`src/rtl/uart_pkg.sv`:
```
// Shared types and constants for the UART transmit path and its baud counter.
package uart_pkg;

  localparam int DATA_BITS = 8;
  localparam int STOP_BITS = 1;
  localparam int BIT_IDX_W = $clog2(DATA_BITS);

  typedef enum logic [2:0] {
    S_IDLE,
    S_FETCH,
    S_LOAD,
    S_START,
    S_DATA,
    S_PARITY,
    S_STOP,
    S_DONE
  } tx_state_t;

  function automatic int baud_cnt_width(input int clks);
    return (clks < 2) ? 1 : $clog2(clks);
  endfunction

endpackage

```
`src/rtl/uart_baud_cnt.sv`:
```
// Loadable down-counter that strobes o_tick on the last cycle of each bit period.
module uart_baud_cnt
  import uart_pkg::*;
#(
  parameter int CLKS_PER_BIT = 868
) (
  input  logic clk,
  input  logic rst,
  input  logic i_load,
  input  logic i_en,
  output logic o_tick
);

  localparam int CW = baud_cnt_width(CLKS_PER_BIT);
  localparam logic [CW-1:0] RELOAD = CW'(CLKS_PER_BIT - 1);

  logic [CW-1:0] r_cnt;

  assign o_tick = i_en && (r_cnt == '0);

  always_ff @(posedge clk) begin
    if (!rst) begin
      r_cnt <= '0;
    end else if (i_load || o_tick) begin
      r_cnt <= RELOAD;
    end else if (i_en) begin
      r_cnt <= r_cnt - 1'b1;
    end
  end

endmodule

```
`src/rtl/fifo_uart_tx.sv`:
```
// Pops bytes from the byte FIFO and serialises them as 8N1 (or 8E1) UART frames.
// state  | meaning
// IDLE   | line idle, wait for tx_en and a non-empty FIFO
// FETCH  | one-cycle read strobe, note whether the read can be lost
// LOAD   | retry a lost read, else capture the byte
// START  | start bit
// DATA   | eight data bits, LSB first
// PARITY | even parity bit (only when enabled)
// STOP   | stop bit(s)
// DONE   | one-cycle completion pulse
module fifo_uart_tx
  import uart_pkg::*;
#(
  parameter int CLKS_PER_BIT = 868,
  parameter int PARITY_EN    = 0
) (
  input  logic                 clk,
  input  logic                 rst,
  input  logic                 tx_en,
  input  logic                 fifo_empty,
  input  logic                 fifo_wr,
  input  logic [DATA_BITS-1:0] fifo_data,
  output logic                 fifo_rd,
  output logic                 tx,
  output logic                 busy,
  output logic                 tx_done
);

  tx_state_t              r_state, w_state_next;
  logic [DATA_BITS-1:0]   r_shift, w_shift_next;
  logic [BIT_IDX_W-1:0]   r_bit_idx, w_bit_idx_next;
  logic                   r_lost, r_parity;
  logic                   r_tx, r_fifo_rd, r_busy, r_tx_done;
  logic                   w_tx_next, w_busy_next;
  logic                   w_tick, w_baud_load, w_baud_en;

  assign w_baud_load = (r_state == S_LOAD) && !r_lost;
  assign w_baud_en   = (r_state == S_START) || (r_state == S_DATA) ||
                       (r_state == S_PARITY) || (r_state == S_STOP);

  uart_baud_cnt #(
    .CLKS_PER_BIT(CLKS_PER_BIT)
  ) u_baud (
    .clk    (clk),
    .rst    (rst),
    .i_load (w_baud_load),
    .i_en   (w_baud_en),
    .o_tick (w_tick)
  );

  always_comb begin
    w_state_next   = r_state;
    w_shift_next   = r_shift;
    w_bit_idx_next = r_bit_idx;
    w_tx_next      = 1'b1;
    w_busy_next    = 1'b0;
    case (r_state)
      S_IDLE:  if (tx_en && !fifo_empty) w_state_next = S_FETCH;
      S_FETCH: w_state_next = S_LOAD;
      S_LOAD: begin
        if (r_lost) begin
          w_state_next = S_FETCH;
        end else begin
          w_shift_next   = fifo_data;
          w_bit_idx_next = '0;
          w_state_next   = S_START;
        end
      end
      S_START: if (w_tick) w_state_next = S_DATA;
      S_DATA: begin
        if (w_tick) begin
          if (r_bit_idx == BIT_IDX_W'(DATA_BITS - 1)) begin
            w_bit_idx_next = '0;
            w_state_next   = (PARITY_EN != 0) ? S_PARITY : S_STOP;
          end else begin
            w_bit_idx_next = r_bit_idx + 1'b1;
            w_shift_next   = r_shift >> 1;
          end
        end
      end
      S_PARITY: if (w_tick) w_state_next = S_STOP;
      S_STOP: begin
        if (w_tick) begin
          if (r_bit_idx == BIT_IDX_W'(STOP_BITS - 1)) begin
            w_bit_idx_next = '0;
            w_state_next   = S_DONE;
          end else begin
            w_bit_idx_next = r_bit_idx + 1'b1;
          end
        end
      end
      S_DONE:  w_state_next = S_IDLE;
      default: w_state_next = S_IDLE;
    endcase

    // Outputs are decoded from the next state so they line up with it once registered.
    case (w_state_next)
      S_START:  w_tx_next = 1'b0;
      S_DATA:   w_tx_next = w_shift_next[0];
      S_PARITY: w_tx_next = r_parity;
      default:  w_tx_next = 1'b1;
    endcase
    w_busy_next = (w_state_next != S_IDLE) && (w_state_next != S_DONE);
  end

  always_ff @(posedge clk) begin
    if (!rst) begin
      r_state   <= S_IDLE;
      r_shift   <= '0;
      r_bit_idx <= '0;
      r_lost    <= 1'b0;
      r_parity  <= 1'b0;
      r_tx      <= 1'b1;
      r_fifo_rd <= 1'b0;
      r_busy    <= 1'b0;
      r_tx_done <= 1'b0;
    end else begin
      r_state   <= w_state_next;
      r_shift   <= w_shift_next;
      r_bit_idx <= w_bit_idx_next;
      // A write or an empty FIFO during the strobe means the FIFO ignored it.
      if (r_state == S_FETCH) r_lost <= fifo_wr | fifo_empty;
      if (w_baud_load) r_parity <= ^fifo_data;
      r_tx      <= w_tx_next;
      r_fifo_rd <= (w_state_next == S_FETCH);
      r_busy    <= w_busy_next;
      r_tx_done <= (w_state_next == S_DONE);
    end
  end

  assign fifo_rd = r_fifo_rd;
  assign tx      = r_tx;
  assign busy    = r_busy;
  assign tx_done = r_tx_done;

endmodule

```
`config.mk`:
```
export PLATFORM = ihp-sg13g2
export DESIGN_NAME = fifo_uart_tx
export DESIGN_NICKNAME = d
export VERILOG_FILES = /design/src/rtl/uart_pkg.sv /design/src/rtl/uart_baud_cnt.sv /design/src/rtl/fifo_uart_tx.sv
export SDC_FILE = /design/constraint.sdc
export NUM_CORES = 1
export LEC_CHECK = 0
export BUFFER_PORTS_ARGS = -buffer_cell sg13g2_buf_4
export CORE_ASPECT_RATIO = 0.7
export CORE_MARGIN = 24
export CORE_UTILIZATION = 53
export CTS_CLUSTER_DIAMETER = 100
export DETAILED_ROUTE_END_ITERATION = 10
export MAX_ROUTING_LAYER = Metal4
export PLACE_DENSITY = 0.81
export SETUP_SLACK_MARGIN = 0.1
export SLEW_MARGIN = 15
export SYNTH_ARGS = -nofsm -noshare
export SYNTH_HDL_FRONTEND = slang
export SYNTH_HIERARCHICAL = 1
export SYNTH_SLANG_ARGS = --single-unit
export TNS_END_PERCENT = 20
```
`constraint.sdc`:
```
create_clock -name clk -period 2 [get_ports clk]
set_input_delay 0.2 -clock clk [delete_from_list [all_inputs] [get_ports clk]]
set_output_delay 0.2 -clock clk [all_outputs]
set_load 0.01 [all_outputs]
```
==> metrics.md, run 1 <==
| Metric | Value |
|---|---|
| Max-slew violation count | 0 |
| CP Class | register to register |
| RSZ-0062 raised after global routing | false |
| Avg Vias per Cell | about 5.8 |
| Synth area leaders | dfrbpq_1, a21oi_1, xnor2_1 |
| Drt total wl | between 5000 and 6000 µm |
| Metal2 WL | roughly 2500 µm |
| GR Overflow Total | 0 |
| Initial antenna violation count | 0 |
| Inst Count DP | 233 |
| Die width | between 100 and 150 µm |
| Die Span Y | ~110 µm |
| Relative slew margins | a little over four fifths |
| Pins over their fanout limit | 0 |
| Core area | between 0.005 and 0.006 mm² |
| Share of Yosys cell area claimed by the top area cell type | 49.4% |
| Power per cell area | around 370 mW/mm² |
| #FFs+latches synth | 30 |
| Area Growth Syn to Fin | 22.7% |
| IO Pins | 17 |
| Outcome | complete, no violations |
| Maximum achievable frequency | roughly 0.58 GHz |
| Crit start category | register |
| Synth Instances | 185 |
| Clk buf depth | 2 |
| Tmin final | approximately 1.7 ns |
| Synthesized area | 0.00297 mm² |
| Syn_area_per_cell | roughly 16 µm² |
| Ys Warns | 4 |
| Filler cells | 243 |
| Largest net degree at the start of global routing | 9 |
| Tightest Pin Transition | about 0.41 ns |
| TritonCTS clock tree | done |
| DP Wirelength | between 3000 and 4000 µm |
| Root Buffer | buf_4 |
| Clk Latency, worst-skew pair | about 0.22 ns |
| IR Drop Worst-Case VDD | 2.31 mV |
| Fin cells | 250 |
| H-tree Lvls | 3 |
| Antenna Nets Post-Route | 0 |
| Metal3 wire length | 2570 µm |
| Metal4 WL | 129 µm |
| Netlist cell types | 29 |
| Setup Skew | about 0.0046 ns |
| Worst Setup End Kind | register |
| Final hold viol count | 0 |
| Final Cell Area | 0.00365 mm² |
| Cells on worst reg2reg path | 11 |
| Setup TNS | 0 ns |
| Layout cell share with drive strength beyond 1 | between 10% and 20% |
| Nets | ~260 |
| Clk sinks | 30 |
| Leakage | around 0.11 µW |
| Starting density of the core | 58.7% |
| Die Area | around 0.015 mm² |
| DRT iter0 DRCs | 150 |
| Sequential share of the synthesized area | 49.4% |
| Tap Count | 0 |
| Final hold slack | roughly 0.15 ns |
| Residual DRC | 0 |
| Maximum fanout along the worst path | 8 |
| Top cell type by total area after synthesis | dfrbpq_1 |
| Main synth FF type | dfrbpq_1 |
| Max-cap viol count | 0 |
| Drt pass-1 iters | 4 |
| HP Class | primary input to register |
| PortBufs | 16 |
| Clk pin slew, worst setup/hold paths | 0.04 ns |
| Final worst-path cycle share | a little under nine tenths |
| Total GRT Usage | a little over 7% |
| Placed cell area | 0.00345 mm² |
| TritonCTS Buffers | 9 |
| Final setup violating endpoints | 0 |
| Placer Congestion | between 0.6 and 0.7 |
| First-pass GRT wire length | approximately 8700 µm |
| Number of diodes | 0 |
| Vias in the first global route | roughly 1500 |
| Worst hold path cell count | 3 |
| CP required | about 2.1 ns |
| Num rows | 15 |
| WP data arrival | 1.82 ns |
| Hold Buf Count CTS | 0 |
| Routed WL per cell | about 21 µm |
| DR vias | 1461 |
-- timing repair --
item                       CTS  global route
gates resized for setup      0             4
pin swaps                    0             1
setup buffers                1             1
setup endpoints to repair    1             9
gates cloned                 0             0
-- report_power, final --
group | switching [µW] | internal, µW | total [µW]
Sequential | 20.8 | 860 | 881
Combinational | 78.6 | 64.1 | 143
Clock | 148 | 189 | 338
Total | 247 | 1110 | 1360
-- per-layer routing --
| layer | GRT usage [%] | part of all wire, % | vias to the layer above |
|---|---|---|---|
| Metal4 | 0 | 2.5 | 0 |
| Metal3 | 8.97 | 49 | 37 |
| Metal5 | - | 0 | - |
| Metal2 | 11.7 | 48 | 659 |
| Metal1 | - | - | 765 |
-- path summary, 6_finish.rpt --
kind	startpoint	to	slack (ns)
worst max-delay path	r_state[0]	tx	0.28
worst min-delay path	rst	u_baud/r_cnt[0]	0.15
worst max register to register	r_state[0]	tx	0.28
worst min register to register	r_shift[5]	r_shift[5]	0.31
-- critical path: stages, from the launching register on --
cell	delay (ns)
dfrbpq_2	0.22
nand2_2	0.06
xnor2_1	0.15
nor2b_2	0.18
nand4_1	0.16
nor3_2	0.15
nand2_2	0.08
nor4_2	0.17
buf_4	0.17
a22oi_1	0.08
nor2b_1	0.09
a21oi_1	0.09
-- Yosys cell counts (2+ instances only) --
library cell / instances
nor2b_1: 7
xor2_1: 7
a221oi_1: 2
o21ai_1: 10
nor4_2: 2
a22oi_1: 7
nand4_1: 6
nor2_1: 9
nand2b_1: 3
buf_2: 2
nor4_1: 5
dfrbpq_1: 30
a21o_1: 2
nor3_1: 5
a21oi_1: 26
xnor2_1: 10
nand2_1: 17
inv_1: 13
buf_1: 2
and2_1: 4
tiehi: 2
and3_1: 2
nand3_1: 6
-- placed cells by master (no fill, tap or decap), types with 3 or more instances in the layout --
cell type,instances
nand2b_1,3
buf_1,13
and2_1,4
nor4_1,5
nand3_1,6
nand2_1,15
o21ai_1,10
nor3_1,4
nor2_1,9
a21oi_1,25
tiehi,30
nor2b_1,6
xnor2_1,10
dfrbpq_1,28
buf_4,26
a22oi_1,7
xor2_1,7
inv_1,15
nand4_1,6
-- area by class of cell --
class	count	area, µm²	area share [%]
Sequential cell	30	1470	40.4
Multi-Input combinational cell	135	1400	38.2
Timing Repair Buffer	27	321	8.80
Tie cell	30	218	5.97
Clock buffer	13	160	4.38
Inverter	13	70.8	1.94
Clock inverter	2	10.9	0.298
-- stage by stage --
stage | power [µW] | utilization, % | setup WS [ns]
after floorplan | 985 | - | 0.0726
after CTS | 1370 | 71.6 | 0.179
final | 1360 | 72.1 | 0.276
after detailed placement | 1030 | 68.1 | 0.114
after global placement | 1020 | 68.1 | 0.208
after global routing | 1420 | 72.1 | 0.0831
-- registers in the layout, summed over array words and instances, names as in the netlist, 3 cells and up --
register / count
r_bit_idx: 3
r_shift: 8
r_state: 3
u_baud/r_cnt: 10
-- cell families after synthesis --
logic type | after synthesis | share of synthesized area (%)
AO/OA/AOI/OAI | 47 | 15.4
XOR/XNOR | 17 | 8.30
buffers and inverters | 18 | 3.97
flip-flops | 30 | 49.4
other | 2 | 0.488
AND/OR/NAND/NOR | 71 | 22.5
Power figures use the tool's default switching activity.
==> run 2, diff against run 1 <==
--- a/config.mk
+++ b/config.mk
@@ -17,6 +17,5 @@
 export SLEW_MARGIN = 15
 export SYNTH_ARGS = -nofsm -noshare
 export SYNTH_HDL_FRONTEND = slang
-export SYNTH_HIERARCHICAL = 1
 export SYNTH_SLANG_ARGS = --single-unit
 export TNS_END_PERCENT = 20
==> run 2 against run 1 <==
Against the previous run: synthesized cell count grew 8.6%; sequential power shrank 2.4%; combinational power grew 24%; largest power group unchanged; first-iteration DRC count shrank 51%; power shrank 0.98%; cell area grew 1.2%; clock-buffer cell count shrank 4; sequential cell count is the same; global-route usage shrank 0.21 points.
==> metrics.md, run 2 <==
| Metric | Value |
|---|---|
| Outcome | complete, no violations |
| Max-slew violation count | 0 (unchanged) |
| Placer Congestion | 0.594 (-5.2%) |
| First-pass GRT wire length | 8640 µm (-0.41%) |
| Total net switching power | 257 µW (+3.7%) |
| TritonCTS Buffers | 9 (unchanged) |
| Initial antenna violation count | 0 (unchanged) |
| Power per cell area | 365 mW/mm² (-2.2%) |
| IO Pins | 17 (unchanged) |
| CP Class | register to register |
| Ys Warns | 1 (-3) |
| Routed WL per cell | 19.5 µm (-7.2%) |
| Post-cts repair resize count | 0 (unchanged) |
| Endpoint, Worst Hold | r_shift[7] |
| Starting density of the core | 56.3% (-2.5 points) |
| Crit start category | register |
| WP data arrival | 1.54 ns (-0.28 ns) |
| Residual DRC | 0 (unchanged) |
| Final setup violating endpoints | 0 (unchanged) |
| RSZ-0062 raised after global routing | false |
| Top cells by count, synth | dfrbpq_1, a21oi_1, nor2_1 |
| Relative slew margins | 85.1% (+1.5 points) |
| Most frequent cell after synthesis | dfrbpq_1 |
| Clk pin slew, worst setup/hold paths | 0.04 ns (about the same) |
| Die width | 140 µm (+1.6%) |
| Area used by multi-input combinational logic | 0.00151 mm² (+8.3%) |
| Core area | 0.00554 mm² (+9.5%) |
| Crit Reg-Reg Endpoint | r_shift[2] |
| Root Buffer | buf_4 |
| Sequential share of the synthesized area | 47.1% (-2.3 points) |
| Worst Setup End Kind | register |
| Die Area | 0.0157 mm² (+3.0%) |
| Synth area leaders | dfrbpq_1, xnor2_1, a21oi_1 |
| DRT iter0 DRCs | 74 (-51%) |
| Final hold viol count | 0 (unchanged) |
| Synth Instances | 201 (+8.6%) |
| Largest net degree at the start of global routing | 9 (unchanged) |
| Clk Latency, worst-skew pair | 0.22 ns (about the same) |
| PortBufs | 16 (unchanged) |
| Netlist cell types | 33 (+14%) |
| Tap Count | 0 (unchanged) |
| Vias in the first global route | 1557 (+3.6%) |
| Seq pwr share | 63.8% (-0.9 points) |
| Largest register FFs | 10 (unchanged) |
| Max-cap viol count | 0 (unchanged) |
| Top cell type by total area after synthesis | dfrbpq_1 |
| Nets | 270 (+4.2%) |
| Clk buf depth | 2 (unchanged) |
| H-tree Lvls | 3 (unchanged) |
| Maximum fanout along the worst path | 8 (unchanged) |
| Total GRT Usage | 6.88% (-0.21 points) |
| Tightest Pin Transition | 0.374 ns (-0.0385 ns) |
| Leakage | 0.133 µW (+25%) |
| GR Overflow Total | 0 (unchanged) |
| Cell Int Power | 1090 µW (-2.0%) |
| Clk pwr share | 23.0% (-1.8 points) |
| Switching Share | 19.0% (+0.87 points) |
| Gate power share | 13.2% (+2.7 points) |
| Largest Register | u_baud.r_cnt |
| Synthesized area | 0.00312 mm² (+4.9%) |
| Number of diodes | 0 (unchanged) |
| Final worst-path cycle share | 72.3% (-14 points) |
| Cells on worst reg2reg path | 6 (-5) |
| DR vias | 1440 (-1.4%) |
| Util after Layout | 66.6% (-5.5 points) |
| Setup slack, reg-to-reg | 0.55 ns (+0.28 ns) |
| DP Wirelength | 3950 µm (-0.63%) |
| Num rows | 16 (+1) |
| Pins over their fanout limit | 0 (unchanged) |
| Die Span Y | 112 µm (+1.4%) |
| Setup Skew | 0.00830 ns (+0.00367 ns) |
| Most frequent cells in the layout | dfrbpq_1, tiehi, buf_4, a21oi_1, nor2_1 |
| Hold Buf Count CTS | 0 (unchanged) |
| Area Growth Syn to Fin | 18.4% |
| FF/Latch Area | 0.00147 mm² (-0.25%) |
| Maximum achievable frequency | 0.692 GHz (+19%) |
| CP required | 2.10 ns (about the same) |
| Antenna Nets Post-Route | 0 (unchanged) |
| Largest regs | u_baud.r_cnt x10, r_shift x8 |
| Main synth FF type | dfrbpq_1 |
| Filler cells | 286 (+18%) |
| Drt total wl | 5010 µm (-4.6%) |
| TritonCTS clock tree | done |
| Worst r2r src | r_state[0] |
| Clk sinks | 30 (unchanged) |
| HP Start | fifo_data[7] |
| Share of Yosys cell area claimed by the top area cell type | 47.1% (-2.3 points) |
| Setup Buffers After CTS | 0 (-1) |
| Syn_area_per_cell | 15.5 µm² (-3.5%) |
| Tmin final | 1.45 ns (-0.279 ns) |
| Worst hold path cell count | 3 (unchanged) |
| Layout cell share with drive strength beyond 1 | 12.1% (-3.5 points) |
| HP Class | primary input to register |
| Drt pass-1 iters | 4 (unchanged) |
| #FFs+latches synth | 30 (unchanged) |
| Setup TNS | 0 ns (unchanged) |
| IR Drop Worst-Case VDD | 2.18 mV (-5.3%) |
| Avg Vias per Cell | 5.60 (-4.1%) |
==> run 2: worst max-delay path by stage <==
stage                    startpoint          to  slack (ns)  depth (start not counted)
floorplan           u_baud.r_cnt[0]          tx        0.88                          5
CTS                      r_state[0]  r_shift[2]        0.56                          6
global placement    u_baud.r_cnt[0]  r_shift[3]        0.58                          6
detailed placement  u_baud.r_cnt[0]  r_shift[2]        0.59                          6
finish                   r_state[0]  r_shift[2]        0.55                          6
global route             r_state[0]  r_shift[2]        0.40                          6
==> run 2: power by group through the flow <==
| stage | clock (µW) | sequential, µW | combinational (µW) |
|---|---|---|---|
| floorplan | 0 | 866 | 133 |
| global placement | 0 | 868 | 174 |
| finish | 310 | 860 | 177 |
| global route | 350 | 862 | 197 |
| CTS | 317 | 860 | 175 |
| detailed placement | 0 | 869 | 174 |
==> run 2: final cells by class <==
cell class,count,area share (%)
multi-input combinational,151,40.9
sequential,30,39.8
timing repair buffer,26,8.25
tie,30,5.89
clock buffer,9,3.54
inverter,9,1.33
clock inverter,2,0.295
==> run 2: through the flow <==
step	hold slack [ns]	setup WS, ns	std cells	total power (µW)	cell area (µm²)
2_1_floorplan	0.280	0.883	230	998	3330
3_3_place_gp	0.296	0.575	246	1040	3550
3_5_place_dp	0.300	0.586	246	1040	3550
4_1_cts	0.139	0.565	257	1350	3690
5_1_grt	0.119	0.403	257	1410	3690
6_report	0.146	0.555	257	1350	3690
==> run 2: logic make-up (layout without fill, tap and decap cells) <==
family                 Yosys count  after routing  share of synthesized area, %
AND/OR/NAND/NOR                 91             91                          26.8
buffers and inverters           19             46                          4.19
other                            1             30                         0.233
AO/OA/AOI/OAI                   44             44                          14.0
flip-flops                      30             30                          47.1
multiplexers                     1              1                         0.640
XOR/XNOR                        15             15                          6.98
==> run 2: worst max-delay path, cell delays in order, from the launching register on <==
cell and delay (ns):
dfrbpq_1 0.21, buf_1 0.14, inv_1 0.08, nand4_1 0.35
a22oi_1 0.34, nand2b_1 0.14, a21oi_1 0.06
==> run 2: layer usage <==
metal	vias to the layer above	track usage (%)	wire length (µm)
Metal1	802	-	-
Metal2	616	11.8	2610
Metal3	22	8.36	2280
Metal4	0	0	117
Metal5	-	-	0
==> run 3, diff against run 2 <==
--- a/config.mk
+++ b/config.mk
@@ -6,13 +6,12 @@
 export NUM_CORES = 1
 export LEC_CHECK = 0
 export BUFFER_PORTS_ARGS = -buffer_cell sg13g2_buf_4
-export CORE_ASPECT_RATIO = 0.7
 export CORE_MARGIN = 24
-export CORE_UTILIZATION = 53
+export CORE_UTILIZATION = 59
 export CTS_CLUSTER_DIAMETER = 100
 export DETAILED_ROUTE_END_ITERATION = 10
 export MAX_ROUTING_LAYER = Metal4
-export PLACE_DENSITY = 0.81
+export PLACE_DENSITY = 0.85
 export SETUP_SLACK_MARGIN = 0.1
 export SLEW_MARGIN = 15
 export SYNTH_ARGS = -nofsm -noshare
==> constraint.sdc (replaced) <==
create_clock -name clk -period 1.5 [get_ports clk]
set_input_delay 0.15 -clock clk [delete_from_list [all_inputs] [get_ports clk]]
set_output_delay 0.15 -clock clk [all_outputs]
set_load 0.01 [all_outputs]
==> run 3 against run 2 <==
Against the previous run: critical path depth unchanged; utilization increased by 8.9 points; critical endpoint is now tx; first-iteration DRC count is 11% higher; power grew 34%; register-to-register slack lost 0.38 ns; combinational power rose by 36%; sequential share of layout area down 0.33 points; largest power group unchanged; non-clock buffer count grew 4; via count grew 5.9%; final cell count increased by 1.6%; die area shrank 7.0%.
==> metrics.md, run 3 (synthesis results as in run 2) <==
| Metric | Value |
|---|---|
| Outcome | complete, no violations |
| IR Drop Worst-Case VDD | 4.84 mV (+120%) |
| Post-cts repair resize count | 0 (unchanged) |
| Layout cell share with drive strength beyond 1 | 12.3% (+0.20 points) |
| Leakage | 0.0934 µW (-30%) |
| Placer Congestion | 0.560 (-5.7%) |
| Filler cells | 225 (-21%) |
| Max-slew violation count | 0 (unchanged) |
| Maximum fanout along the worst path | 8 (unchanged) |
| CP required | 1.59 ns (-0.51 ns) |
| Root Buffer | buf_4 |
| Antenna Nets Post-Route | 0 (unchanged) |
| Clk sinks | 30 (unchanged) |
| Drt total wl | 5460 µm (+9.2%) |
| Clk pin slew, worst setup/hold paths | 0.04 ns (about the same) |
| Tap Count | 0 (unchanged) |
| GR Overflow Total | 0 (unchanged) |
| Total GRT Usage | 7.90% (+1.0 points) |
| Nets | 274 (+1.5%) |
| Core area | 0.00493 mm² (-11%) |
| Area Growth Syn to Fin | 19.4% |
| DRT iter0 DRCs | 82 (+11%) |
| Largest net degree at the start of global routing | 9 (unchanged) |
| Power per cell area | 483 mW/mm² (+33%) |
| Largest register FFs | 10 (unchanged) |
| Initial antenna violation count | 0 (unchanged) |
| CP Class | register to register |
| DR vias | 1525 (+5.9%) |
| Max-cap viol count | 0 (unchanged) |
| WP data arrival | 1.42 ns (-0.12 ns) |
| DP Wirelength | 4330 µm (+9.6%) |
| RSZ-0062 raised after global routing | true |
| Tightest Pin Transition | 0.312 ns (-0.0623 ns) |
| Most frequent cells in the layout | dfrbpq_1, tiehi, buf_4, a21oi_1, nor2_1 |
| IO Pins | 17 (unchanged) |
| Setup Skew | 0.00645 ns (-0.00185 ns) |
| HP Class | primary input to register |
| Die Area | 0.0146 mm² (-7.0%) |
| Tmin final | 1.33 ns (-0.117 ns) |
| Maximum achievable frequency | 0.753 GHz (+8.8%) |
| Die Span Y | 121 µm (+7.6%) |
| Placed cell area | 0.00357 mm² (+0.61%) |
| Largest regs | u_baud.r_cnt x10, r_shift x8 |
| First-pass GRT wire length | 9190 µm (+6.4%) |
| Avg Vias per Cell | 5.84 (+4.3%) |
| Clk Latency, worst-skew pair | 0.22 ns (about the same) |
| Num rows | 18 (+2) |
| Final hold viol count | 0 (unchanged) |
| Relative slew margins | 87.6% (+2.5 points) |
| Starting density of the core | 63.2% (+7.0 points) |
| Final Cell Area | 0.00372 mm² (+0.83%) |
| Final setup violating endpoints | 0 (unchanged) |
| H-tree Lvls | 3 (unchanged) |
| Crit start category | register |
| Clk buf depth | 2 (unchanged) |
| Final worst-path cycle share | 88.5% (+16 points) |
| Pins over their fanout limit | 0 (unchanged) |
| TritonCTS Buffers | 9 (unchanged) |
| Vias in the first global route | 1538 (-1.2%) |
| Setup TNS | 0 ns (unchanged) |
| Largest Register | u_baud.r_cnt |
| TritonCTS clock tree | done |
| Worst Setup End Kind | register |
| PortBufs | 16 (unchanged) |
| Drt pass-1 iters | 4 (unchanged) |
| Number of diodes | 0 (unchanged) |
| Routed WL per cell | 20.9 µm (+7.5%) |
| Die width | 121 µm (-14%) |
| Residual DRC | 0 (unchanged) |
-- run 3: critical path, stage by stage (launching register included) --
cell and delay [ns]:
dfrbpq_1 0.22, or4_1 0.27, or3_1 0.21, buf_1 0.16, a221oi_1 0.18, nor4_1 0.08, o21ai_1 0.08
-- run 3: layout make-up --
class,count,area [µm²],area share (%)
Clock buffer,9,131,3.51
Clock inverter,2,10.9,0.292
Inverter,9,49.0,1.32
Multi-Input combinational cell,151,1510,40.6
Sequential cell,30,1470,39.5
Tie cell,30,218,5.85
Timing Repair Buffer,30,336,9.01
-- run 3: path summary, 6_finish.rpt --
| kind | start | to | slack (ns) | depth (start not counted) |
|---|---|---|---|---|
| hold reg to reg | r_shift[5] | r_shift[5] | 0.31 | 2 |
| setup / recovery | u_baud.r_cnt[0] | tx | 0.17 | 6 |
| setup reg to reg | u_baud.r_cnt[0] | tx | 0.17 | 6 |
| hold / removal | rst | r_state[0] | 0.12 | 2 |
-- run 3: what timing repair did --
item	4_1_cts	5_1_grt
endpoints found under the setup margin	0	8
setup buffers	0	1
endpoints found under the hold margin	0	0
hold buffers	0	0
-- run 3: stage by stage --
step / instances / utilization, % / hold slack [ns] / worst slack, ns / total power (µW)
final: 261 / 75.5 / 0.117 / 0.172 / 1800
after global routing: 261 / 75.5 / 0.0943 / 0.0935 / 1880
after CTS: 260 / 75.3 / 0.107 / 0.136 / 1810
after detailed placement: 249 / 72.5 / 0.301 / 0.170 / 1390
after global placement: 249 / 72.5 / 0.292 / 0.262 / 1380
after floorplan: 230 / - / 0.235 / 0.383 / 1330
-- run 3: report_power, final --
| part | internal [µW] | switching, µW | total, µW |
|---|---|---|---|
| registers | 1130 | 18.3 | 1150 |
| clock network | 223 | 189 | 412 |
| logic | 104 | 137 | 241 |
| total | 1460 | 345 | 1800 |
-- run 3: routing by layer --
| metal | part of all wire, % | GRT usage, % | routed length, µm | vias up |
|---|---|---|---|---|
| Metal1 | - | - | - | 816 |
| Metal2 | 58 | 16.0 | 3190 | 655 |
| Metal3 | 38 | 7.72 | 2060 | 54 |
| Metal4 | 3.9 | 0.0326 | 211 | 0 |
| Metal5 | 0 | - | 0 | - |
